### src/rtl/async_short_to_long_tx.sv
// Source end of a 4-phase req/ack bundled-data crossing.
// Pulse events launch a held req/data pair with a 1-deep backlog slot.
module async_short_to_long_tx #(
  parameter int DATA_W      = 8,
  parameter int SYNC_STAGES = 2,
  parameter int DROP_W      = 4
) (
  input  logic              clk,
  input  logic              rst_n,
  input  logic              pulse_i,
  input  logic [DATA_W-1:0] data_i,
  input  logic              clr_i,
  input  logic              ack_i,
  output logic              req_o,
  output logic [DATA_W-1:0] data_o,
  output logic              busy_o,
  output logic              done_o,
  output logic              ovf_o,
  output logic [DROP_W-1:0] drop_cnt_o
);

  localparam logic [1:0] S_IDLE = 2'd0;
  localparam logic [1:0] S_REQ  = 2'd1;
  localparam logic [1:0] S_REL  = 2'd2;

  localparam logic [DROP_W-1:0] CNT_ONE = {{(DROP_W-1){1'b0}}, 1'b1};

  logic [1:0]             state_q, state_d;
  logic                   req_q, req_d;
  logic [DATA_W-1:0]      data_q, data_d;
  logic [DATA_W-1:0]      hold_data_q, hold_data_d;
  logic                   hold_v_q, hold_v_d;
  logic [SYNC_STAGES-1:0] sync_q, sync_d;
  logic                   done_q, done_d;
  logic                   ovf_q, ovf_d;
  logic [DROP_W-1:0]      drop_cnt_q, drop_cnt_d;

  logic ack_s;
  logic ev_busy;
  logic drop;

  assign ack_s = sync_q[SYNC_STAGES-1];

  always_comb begin
    sync_d      = {sync_q[SYNC_STAGES-2:0], ack_i};
    state_d     = state_q;
    req_d       = req_q;
    data_d      = data_q;
    hold_data_d = hold_data_q;
    hold_v_d    = hold_v_q;
    done_d      = 1'b0;
    ovf_d       = ovf_q;
    drop_cnt_d  = drop_cnt_q;
    ev_busy     = 1'b0;
    drop        = 1'b0;

    unique case (state_q)
      S_IDLE: begin
        if (pulse_i) begin
          data_d  = data_i;
          req_d   = 1'b1;
          state_d = S_REQ;
        end
      end
      S_REQ: begin
        ev_busy = pulse_i;
        if (ack_s) begin
          req_d   = 1'b0;
          state_d = S_REL;
        end
      end
      S_REL: begin
        if (!ack_s) begin
          done_d = 1'b1;
          if (hold_v_q) begin
            // backlog relaunches; a same-cycle event refills the slot
            data_d  = hold_data_q;
            req_d   = 1'b1;
            state_d = S_REQ;
            if (pulse_i) begin
              hold_data_d = data_i;
            end else begin
              hold_v_d = 1'b0;
            end
          end else if (pulse_i) begin
            data_d  = data_i;
            req_d   = 1'b1;
            state_d = S_REQ;
          end else begin
            state_d = S_IDLE;
          end
        end else begin
          ev_busy = pulse_i;
        end
      end
      default: begin
        state_d = S_IDLE;
        req_d   = 1'b0;
      end
    endcase

    if (ev_busy) begin
      if (!hold_v_q) begin
        hold_data_d = data_i;
        hold_v_d    = 1'b1;
      end else begin
        drop = 1'b1;
      end
    end

    if (clr_i) begin
      ovf_d      = 1'b0;
      drop_cnt_d = '0;
    end
    if (drop) begin
      ovf_d = 1'b1;
      if (clr_i) begin
        drop_cnt_d = CNT_ONE;
      end else if (!(&drop_cnt_q)) begin
        drop_cnt_d = drop_cnt_q + CNT_ONE;
      end
    end
  end

  always_ff @(posedge clk) begin
    if (!rst_n) begin
      state_q     <= S_IDLE;
      req_q       <= 1'b0;
      data_q      <= '0;
      hold_data_q <= '0;
      hold_v_q    <= 1'b0;
      sync_q      <= '0;
      done_q      <= 1'b0;
      ovf_q       <= 1'b0;
      drop_cnt_q  <= '0;
    end else begin
      state_q     <= state_d;
      req_q       <= req_d;
      data_q      <= data_d;
      hold_data_q <= hold_data_d;
      hold_v_q    <= hold_v_d;
      sync_q      <= sync_d;
      done_q      <= done_d;
      ovf_q       <= ovf_d;
      drop_cnt_q  <= drop_cnt_d;
    end
  end

  assign req_o      = req_q;
  assign data_o     = data_q;
  assign busy_o     = (state_q != S_IDLE) || hold_v_q;
  assign done_o     = done_q;
  assign ovf_o      = ovf_q;
  assign drop_cnt_o = drop_cnt_q;

endmodule

### config.mk
export PLATFORM = asap7
export DESIGN_NAME = async_short_to_long_tx
export DESIGN_NICKNAME = d
export VERILOG_FILES = /design/src/rtl/async_short_to_long_tx.sv
export SDC_FILE = /design/constraint.sdc
export NUM_CORES = 1
export LEC_CHECK = 0
export ABC_AREA = 0
export BUFFER_PORTS_ARGS = -buffer_cell BUFx2_ASAP7_75t_R
export CORE_MARGIN = 1
export CORE_UTILIZATION = 60
export CORNER = TC
export CTS_CLUSTER_DIAMETER = 50
export DETAILED_ROUTE_END_ITERATION = 7
export PLACE_DENSITY = 0.85
export SLEW_MARGIN = 20
export SYNTH_ARGS = -nofsm -noshare
export SYNTH_HDL_FRONTEND = slang
export SYNTH_SLANG_ARGS = --single-unit
### constraint.sdc
# times in ps, capacitances in fF
create_clock -name clk -period 380 [get_ports clk]
set_clock_uncertainty 20 [all_clocks]
set_input_delay 76 -clock clk [delete_from_list [all_inputs] [get_ports clk]]
set_output_delay 76 -clock clk [all_outputs]
set_load 1 [all_outputs]
==> flow_summary_export.csv, run 1 <==
group,metric,value,unit
floorplan,core,35.9,um^2
timing,hold_viol,0,
timing,fin_ws,67.5,ps
critical_path,worstPathMaxFanout,9,
cts,cts_max_path_buffers,2,
yosys,syn_inst,168,
cells_and_area,num_antenna_cells,0,
yosys,synth_fp_nets,181,
timing,rsz0062_at_grt,"no",
route,antenna_left,0,
critical_path,crit_family,"flip-flops",
timing,worstMarginPinSlew,158,ps
cts,cts.sinks,28,
worst_hold_path,min_from,"ack_i",
route,viasPerCell,6.46,
power,power_density,6470,mW/mm^2
floorplan,io-pin-count,29,
floorplan,start_util,0.622,
cts,cts_root_buf,"BUFx2",
cts,postCtsSetupBuffers,0,
floorplan,die_y,8.10,um
cells_and_area,syn_to_final_growth,12.2,%
critical_path,max_stage_delay,76,ps
yosys,yosysTopAreaCellShare,0.366,
cts,tritoncts,"done",
yosys,synthTopCellsByArea,"DFFHQNx1 (37%), AOI221x1 (16%), INVx1 (7.0%)",
power,ir_drop,2.33,mV
yosys,syn_area_per_cell,0.133,um^2
cts,cts_resized,0,
floorplan,fp.dieArea,65.6,um^2
cts,cts_made_buffers,3,
cts,h-tree-depth,1,
critical_path,reg2reg_to,"data_o[2]$_SDFFE_PN0P_",
critical_path,crit_path_start_kind,"flop",
placed_design,port_buffers,28,
cells_and_area,final_cell_mix,"INVx1 (36), BUFx2 (31), DFFHQNx1 (28)",
critical_path,worst-path-buf-inv,3,
route,routed_wl,375,um
cells_and_area,stdcell_count,236,
grt,gr-total-overflow,0,
cts,path_clk_slew,46,ps
critical_path,cp-end-kind,"primary output",
grt,grt_pass1_vias,1523,
grt,m3_usage,0.154,
power,p_comb_frac,0.195,
grt,grtUsageTotal,0.0715,
power,total_leakage_power,0.0185,uW
power,switching_share,0.288,
timing,period_share,0.822,
power,power.share.sequential,0.600,
worst_hold_path,holdPathEnd,"sync_q[0]$_SDFF_PN0_",
grt,grt_pass1_wl,624,um
critical_path,path_class,"reg -> out",
power,power_switching,46.6,uW
cells_and_area,mostFrequentLayoutCell,"INVx1",
critical_path,cp_slowest_cell,"DFFHQNx1",
grt,grt_max_degree,17,
worst_hold_path,hold_depth,2,
timing,slew_headroom,0.508,
floorplan,rows,22,
placed_design,dp_cells,233,
grt,gr-usage-m2,0.147,
critical_path,crit_chain,"BUFx3, AND3x1, INVx1, BUFx2",
route,dr.pass1.iters,4,
grt,use_m4,0.0206,
yosys,yosysSeqAreaShare,0.366,
worst_hold_path,hold_class,"in -> reg",
yosys,synthDistinctLibCells,31,
critical_path,r2r_cells,5,
critical_path,critPathArrivalTime,217,ps
yosys,synth-main-ff-cell,"DFFHQNx1",
timing,setup_viol,0,
run_status,outcome,"completed",
placed_design,routabilityCongestion,0.493,
yosys,ys_ff_latch,28,
yosys,yosysWarnings,1,
power,clkPwrFrac,0.204,
placed_design,post-place-ws,83.5,ps
cells_and_area,fin_nets,207,
cells_and_area,drive_above_1_share,0.302,
placed_design,dpl.hpwl,288,um
route,vias,1524,
route,drcViolationCount,0,
route,drt_iter0_drc,36,
critical_path,crit_required,284,ps
timing,period_needed,313,ps
floorplan,die_w,8.10,um
power,intPower,115,uW
yosys,async_flop_share,0,
cts,hold_buffers,0,
yosys,synth_top_area_cell,"DFFHQNx1",
grt,grt-busiest-layer,"M3",
yosys,synth.cell_area,22.3,um^2
timing,setup_tns,0,ps
critical_path,ff2ff_setup_slack,84,ps
timing,final-max-slew-violation-count,0,
cts,clk_latency,51,ps
route,wl_per_cell,1.59,um
timing,max_freq,3200,MHz
run,maxCapViolations,0,
critical_path,worstReg2RegStart,"state_q[0]$_SDFFE_PN0P_",
[worst max path at each step]
stage / start / endpoint / slack [ps] / cells after the start
3_5_place_dp: pulse_i / data_o[2]$_SDFFE_PN0P_ / 83 / 6
3_3_place_gp: pulse_i / data_o[3]$_SDFFE_PN0P_ / 86 / 6
2_1_floorplan: pulse_i / data_o[1]$_SDFFE_PN0P_ / 137 / 5
4_1_cts: state_q[1]$_SDFFE_PN0P_ / busy_o / 68 / 4
5_1_grt: state_q[1]$_SDFFE_PN0P_ / busy_o / 60 / 4
6_report: state_q[1]$_SDFFE_PN0P_ / busy_o / 67 / 4
[per-stage QoR]
stage,hold slack [ps],util,power [uW],instance area (um^2)
detailed placement,31.4,0.692,133,24.8
global placement,30.0,0.692,132,24.8
floorplan,28.9,-,127,22.3
CTS,15.1,0.698,163,25.1
global route,13.4,0.698,166,25.1
finish,14.9,0.698,162,25.1
[flip-flops by register name, indices dropped and copies added (netlist names)]
signal and count:
data_o 8, done_o 1, drop_cnt_o 4, hold_data_q 8, hold_v_q 1, ovf_o 1, req_o 1, state_q 2
sync_q 2
[cell families after synthesis]
family | count (synthesis) | synth area share
buffers and inverters | 48 | 0.127
and+or+nand+nor | 46 | 0.199
AOI/OAI and AO/OA | 45 | 0.302
DFF | 28 | 0.366
xor gates and xnor gates | 1 | 0.00718
[cell usage after synthesis, types with 2 or more instances]
library cell,n
NAND2x1,6
AO221x1,2
AND4x1,2
BUFx3,2
AND3x1,4
OR3x1,10
AOI21x1,7
NOR2x1,8
AND2x2,7
INVx2,2
BUFx6f,2
AOI221x1,17
BUFx2,4
AO21x1,4
OA21x2,8
INVx1,36
DFFHQNx1,28
OA211x2,3
OR4x1,4
[power groups by stage]
stage	registers [uW]	clock network (uW)	logic [uW]
after detailed placement	101	0	31.8
after global placement	101	0	31.2
after CTS	97.3	33.4	31.9
after floorplan	99.7	0	27.3
final	97.3	33.1	31.7
after global routing	97.6	35.1	33.3
[cell type report]
| class | instances | area, um^2 |
|---|---|---|
| clock buffers | 3 | 0.219 |
| fillers | 188 | 10.9 |
| inverters | 38 | 1.69 |
| multi-input cells | 92 | 11.3 |
| flip-flops and latches | 28 | 8.16 |
| well taps | 44 | 1.28 |
| repair buffers | 31 | 2.36 |
[layer usage]
layer / up-vias / wire [um]
M3: 71 / 188
M6: 0 / 0
M5: 0 / 17
M1: 627 / -
M7: - / 0
M2: 804 / 145
M4: 22 / 23
Power figures use the tool's default switching activity.
==> inputs of run 2 (changes only) <==
--- a/config.mk
+++ b/config.mk
@@ -8,11 +8,11 @@
 export ABC_AREA = 0
 export BUFFER_PORTS_ARGS = -buffer_cell BUFx2_ASAP7_75t_R
 export CORE_MARGIN = 1
-export CORE_UTILIZATION = 60
+export CORE_UTILIZATION = 56
 export CORNER = TC
 export CTS_CLUSTER_DIAMETER = 50
 export DETAILED_ROUTE_END_ITERATION = 7
-export PLACE_DENSITY = 0.85
+export PLACE_DENSITY = 0.81
 export SLEW_MARGIN = 20
 export SYNTH_ARGS = -nofsm -noshare
 export SYNTH_HDL_FRONTEND = slang
==> constraint.sdc (replaced) <==
# times in ps, capacitances in fF
create_clock -name clk -period 320 [get_ports clk]
set_clock_uncertainty 20 [all_clocks]
set_input_delay 64 -clock clk [delete_from_list [all_inputs] [get_ports clk]]
set_output_delay 64 -clock clk [all_outputs]
set_load 1 [all_outputs]
==> run 2 against run 1 <==
Sequential share of layout area down 0.41 points. First-iteration DRC count down 53%. Register-to-register slack worse by 38 ps. Sequential power up 19%. Count of clock-buffer cells in the layout unchanged. Wire length down 1.1%. Non-clock buffer count up 3. Design area up 1.3%. Utilization down 4.5 points. Sequential cell count unchanged. Critical endpoint unchanged.
==> flow_summary_export.csv, run 2 (same netlist as run 1, synthesis figures left out) <==
group,metric,value,unit
run_status,outcome,"completed",
grt,grt_max_degree,17,
floorplan,start_util,0.574,
floorplan,core,38.9,um^2
timing,final-max-slew-violation-count,0,
worst_hold_path,holdPathEnd,"hold_data_q[7]$_SDFF_PN0_",
critical_path,crit_chain,"BUFx3, AND3x1, INVx1, BUFx2",
timing,slew_headroom,0.736,
cts,cts.sinks,28,
route,dr.pass1.iters,2,
route,drcViolationCount,0,
cells_and_area,syn_to_final_growth,13.6,%
route,vias,1521,
critical_path,path_class,"reg -> out",
critical_path,crit_family,"flip-flops",
floorplan,rows,23,
grt,grt_pass1_wl,626,um
power,power_density,7720,mW/mm^2
critical_path,worstReg2RegStart,"state_q[0]$_SDFFE_PN0P_",
worst_hold_path,hold_depth,3,
cts,clk_latency,51,ps
cells_and_area,final_cell_mix,"INVx1 (36), BUFx2 (32), DFFHQNx1 (28)",
critical_path,crit_path_start_kind,"flop",
floorplan,die_w,8.32,um
grt,m3_usage,0.141,
grt,grtUsageTotal,0.0695,
timing,rsz0062_at_grt,"no",
critical_path,worstPathMaxFanout,8,
cts,cts_made_buffers,3,
critical_path,cp-end-kind,"primary output",
critical_path,reg2reg_to,"hold_data_q[2]$_SDFF_PN0_",
cells_and_area,fin_nets,210,
route,wl_per_cell,1.53,um
placed_design,port_buffers,28,
grt,use_m4,0.0238,
cts,cts_root_buf,"BUFx2",
cells_and_area,fill_cells,212,
worst_hold_path,hold_class,"in -> reg",
grt,gr-total-overflow,0,
grt,gr-usage-m2,0.156,
placed_design,dpl.hpwl,284,um
critical_path,worst-path-buf-inv,3,
worst_hold_path,min_from,"data_i[7]",
placed_design,routabilityCongestion,0.484,
timing,max_freq,3280,MHz
route,viasPerCell,6.29,
critical_path,crit_required,236,ps
timing,setup_viol,0,
floorplan,die_y,8.32,um
floorplan,fp.dieArea,69.1,um^2
power,total_leakage_power,0.0188,uW
power,ir_drop,2.94,mV
cts,postCtsSetupBuffers,0,
cts,cts_max_path_buffers,2,
critical_path,ff2ff_setup_slack,46,ps
floorplan,io-pin-count,29,
route,antenna_left,0,
run,maxCapViolations,0,
cts,cts_resized,0,
grt,grt-busiest-layer,"M2",
timing,period_share,0.952,
cells_and_area,mostFrequentLayoutCell,"INVx1",
critical_path,r2r_cells,4,
route,drt_iter0_drc,17,
timing,setup_tns,0,ps
cells_and_area,num_antenna_cells,0,
cts,path_clk_slew,50,ps
route,routed_wl,371,um
timing,worstMarginPinSlew,84.4,ps
critical_path,critPathArrivalTime,221,ps
critical_path,max_stage_delay,80,ps
cts,h-tree-depth,1,
timing,hold_viol,0,
timing,period_needed,305,ps
cts,tritoncts,"done",
grt,grt_pass1_vias,1450,
cells_and_area,drive_above_1_share,0.316,
critical_path,cp_slowest_cell,"DFFHQNx1",
power,total_power,196,uW
==> run 2: what timing repair did <==
item                                    4_1_cts  5_1_grt
endpoints found under the hold margin         0        1
endpoints found under the setup margin        0        0
hold buffers                                  0        1
==> run 2: worst register-to-register path: stages, from the launching register on <==
cell and delay, ps:
DFFHQNx1 94, INVx2 31, OR4x1 55, AO31x2 40
AOI221x1 21
==> run 2: per-stage QoR <==
step	std cells	hold slack [ps]	util	worst slack [ps]	area, um^2
6_report	242	12.4	0.653	15.3	25.4
5_1_grt	242	11.2	0.653	7.50	25.4
4_1_cts	241	1.53	0.651	14.8	25.3
3_5_place_dp	237	30.4	0.643	32.3	25.0
2_1_floorplan	168	28.9	-	82.2	22.3
3_3_place_gp	237	30.1	0.643	35.2	25.0
==> run 2: where the power goes <==
group | leakage, uW | total [uW] | switching (uW) | internal (uW)
Combinational | 0.0123 | 37.5 | 20.6 | 16.8
Clock | 0.000281 | 42.9 | 31.7 | 11.2
Sequential | 0.00625 | 116 | 5.35 | 110
Total | 0.0188 | 196 | 57.7 | 138
==> run 2: cell type report <==
| cell class | instances | area, um^2 | area share |
|---|---|---|---|
| Tap cell | 46 | 1.34 | 0.0528 |
| Clock inverter | 1 | 0.0729 | 0.00287 |
| Sequential cell | 28 | 8.16 | 0.322 |
| Timing Repair Buffer | 34 | 2.55 | 0.101 |
| Inverter | 38 | 1.69 | 0.0666 |
| Clock buffer | 3 | 0.219 | 0.00862 |
| Multi-Input combinational cell | 92 | 11.3 | 0.447 |
==> run 2: worst max-delay path by stage <==
stage                                        from                        end  slack (ps)  cells after the start
after floorplan           state_q[1]$_SDFFE_PN0P_  hold_data_q[0]$_SDFF_PN0_          82                      4
after detailed placement                  pulse_i     data_o[1]$_SDFFE_PN0P_          32                      5
after CTS                 state_q[1]$_SDFFE_PN0P_                     busy_o          15                      4
final                     state_q[1]$_SDFFE_PN0P_                     busy_o          15                      4
after global placement                    pulse_i     data_o[1]$_SDFFE_PN0P_          35                      5
after global routing      state_q[1]$_SDFFE_PN0P_                     busy_o           8                      4
==> run 2: metal layers <==
| layer | share of wire | wire (um) |
|---|---|---|
| M2 | 0.39 | 143 |
| M7 | 0 | 0 |
| M6 | 0 | 0 |
| M5 | 0.032 | 12 |
| M4 | 0.081 | 30 |
| M3 | 0.50 | 185 |
==> inputs of run 3 (changes only) <==
--- a/config.mk
+++ b/config.mk
@@ -7,12 +7,14 @@
 export LEC_CHECK = 0
 export ABC_AREA = 0
 export BUFFER_PORTS_ARGS = -buffer_cell BUFx2_ASAP7_75t_R
+export CELL_PAD_IN_SITES_DETAIL_PLACEMENT = 2
+export CELL_PAD_IN_SITES_GLOBAL_PLACEMENT = 2
 export CORE_MARGIN = 1
-export CORE_UTILIZATION = 56
+export CORE_UTILIZATION = 37
 export CORNER = TC
 export CTS_CLUSTER_DIAMETER = 50
 export DETAILED_ROUTE_END_ITERATION = 7
-export PLACE_DENSITY = 0.81
+export PLACE_DENSITY_LB_ADDON = 0.1
 export SLEW_MARGIN = 20
 export SYNTH_ARGS = -nofsm -noshare
 export SYNTH_HDL_FRONTEND = slang
==> run 3 against run 2 <==
Sequential share of layout area is 0.34 points lower. Non-clock buffer count is 1 higher. Total power is 0.37% lower. Hold slack better by 0.62 ps. Register-to-register slack hardly changed. Die area is 38% higher. Setup slack worse by 2.5 ps. Via count is 8.2% higher. Critical endpoint unchanged. Highest routed layer unchanged.
==> flow_summary_export.csv, run 3 (same netlist as run 1, synthesis figures left out) <==
group,metric,value,unit
run_status,outcome,"completed",
critical_path,crit_path_start_kind,"flop",
floorplan,die_y,9.77,um
power,power_density,7600,mW/mm^2
cells_and_area,fill_cells,375,
grt,grtUsageTotal,0.0631,
placed_design,routabilityCongestion,0.492,
route,drcViolationCount,0,
critical_path,cp-end-kind,"primary output",
cells_and_area,fin_nets,211,
grt,grt_max_degree,17,
route,dr.pass1.iters,3,
worst_hold_path,hold_class,"in -> reg",
cts,cts_made_buffers,3,
grt,grt_pass1_wl,790,um
route,wl_per_cell,1.89,um
timing,period_needed,307,ps
cells_and_area,syn_to_final_growth,15.1,%
grt,gr-total-overflow,0,
route,vias,1645,
floorplan,rows,28,
floorplan,die_w,9.77,um
cts,clk_latency,52,ps
critical_path,path_class,"reg -> out",
timing,worstMarginPinSlew,161,ps
cts,path_clk_slew,48,ps
worst_hold_path,hold_depth,3,
power,ir_drop,1.68,mV
cells_and_area,drive_above_1_share,0.321,
timing,final-max-slew-violation-count,0,
route,viasPerCell,6.53,
route,wirelength_m2,181,um
route,m3WireLength,251,um
cts,cts_root_buf,"BUFx2",
timing,max_freq,3260,MHz
timing,slew_headroom,0.498,
grt,grt_pass1_vias,1648,
route,dr.max_layer_used,"M5",
cts,cts_max_path_buffers,2,
placed_design,dpl.hpwl,344,um
critical_path,crit_chain,"BUFx3, AND3x1, INVx1, BUFx2",
critical_path,worstPathMaxFanout,9,
critical_path,ff2ff_setup_slack,45,ps
timing,setup_viol,0,
cells_and_area,stdcell_count,252,
floorplan,start_util,0.383,
timing,period_share,0.960,
timing,hold_viol,0,
critical_path,critPathArrivalTime,223,ps
critical_path,worstReg2RegStart,"state_q[1]$_SDFFE_PN0P_",
placed_design,dp_cells,248,
placed_design,post-place-ws,46.6,ps
timing,fin_ws,12.8,ps
route,m4RoutedLength,28,um
worst_hold_path,min_from,"data_i[0]",
floorplan,fp.dieArea,95.4,um^2
cells_and_area,final_cell_mix,"INVx1 (36), BUFx2 (32), DFFHQNx1 (27)",
timing,setup_tns,0,ps
cts,h-tree-depth,1,
critical_path,reg2reg_to,"data_o[5]$_SDFFE_PN0P_",
worst_hold_path,holdPathEnd,"hold_data_q[0]$_SDFF_PN0_",
critical_path,cp_slowest_cell,"DFFHQNx2",
critical_path,r2r_cells,5,
run,maxCapViolations,0,
power,total_leakage_power,0.0189,uW
cts,postCtsSetupBuffers,0,
critical_path,crit_required,236,ps
floorplan,core,58.4,um^2
timing,rsz0062_at_grt,"no",
cells_and_area,mostFrequentLayoutCell,"INVx1",
route,routed_wl,477,um
floorplan,io-pin-count,29,
critical_path,max_stage_delay,82,ps
route,drt_iter0_drc,18,
cells_and_area,num_antenna_cells,0,
cts,tritoncts,"done",
placed_design,port_buffers,28,
route,antenna_left,0,
cts,cts.sinks,28,
==> run 3: power breakdown <==
| group | internal [uW] | switching [uW] |
|---|---|---|
| combinational | 17.3 | 22.3 |
| sequential | 110 | 4.59 |
| clock | 9.89 | 30.8 |
==> run 3: critical path: cells and delay by family (launching register included) <==
kind / cells / cell delay [ps]
flip-flops: 1 / 82
buffers and inverters: 3 / 61
AND/OR/NAND/NOR: 1 / 27
==> run 3: stage by stage <==
| stage | total power, uW | hold WS, ps | util | area, um^2 |
|---|---|---|---|---|
| 2_1_floorplan | 151 | 28.9 | - | 22.3 |
| 3_3_place_gp | 159 | 29.6 | 0.435 | 25.4 |
| 3_5_place_dp | 159 | 30.1 | 0.435 | 25.4 |
| 4_1_cts | 197 | 11.8 | 0.440 | 25.7 |
| 5_1_grt | 202 | 14.4 | 0.440 | 25.7 |
| 6_report | 195 | 13.0 | 0.440 | 25.7 |
==> run 3: worst max path at each step <==
stage,startpoint,to,slack (ps),cells after the start
after global placement,pulse_i,data_o[1]$_SDFFE_PN0P_,54,6
final,state_q[1]$_SDFFE_PN0P_,busy_o,13,4
after CTS,state_q[1]$_SDFFE_PN0P_,busy_o,3,4
after floorplan,state_q[1]$_SDFFE_PN0P_,hold_data_q[0]$_SDFF_PN0_,82,4
after global routing,state_q[1]$_SDFFE_PN0P_,busy_o,6,4
after detailed placement,state_q[1]$_SDFFE_PN0P_,data_o[1]$_SDFFE_PN0P_,47,5
==> run 3: cell type report <==
cell class	instances	area (um^2)	area share
Tap cell	56	1.63	0.0635
Sequential cell	28	8.18	0.318
Inverter	38	1.69	0.0658
Timing Repair Buffer	35	2.64	0.103
Clock buffer	3	0.219	0.00851
Multi-Input combinational cell	92	11.3	0.441
==> run 3: timing repair <==
item / 4_1_cts / 5_1_grt
endpoints found under the setup margin: 0 / 1
hold buffers: 1 / 0
gates resized for setup: 0 / 1
endpoints found under the hold margin: 1 / 0
==> run 3: metal layers <==
layer  up-vias  global-route usage
M1         635                   -
M2         925               0.132
M3          65               0.137
M4          20              0.0159
M5           0              0.0192
M6           0                   0
M7           -                   0
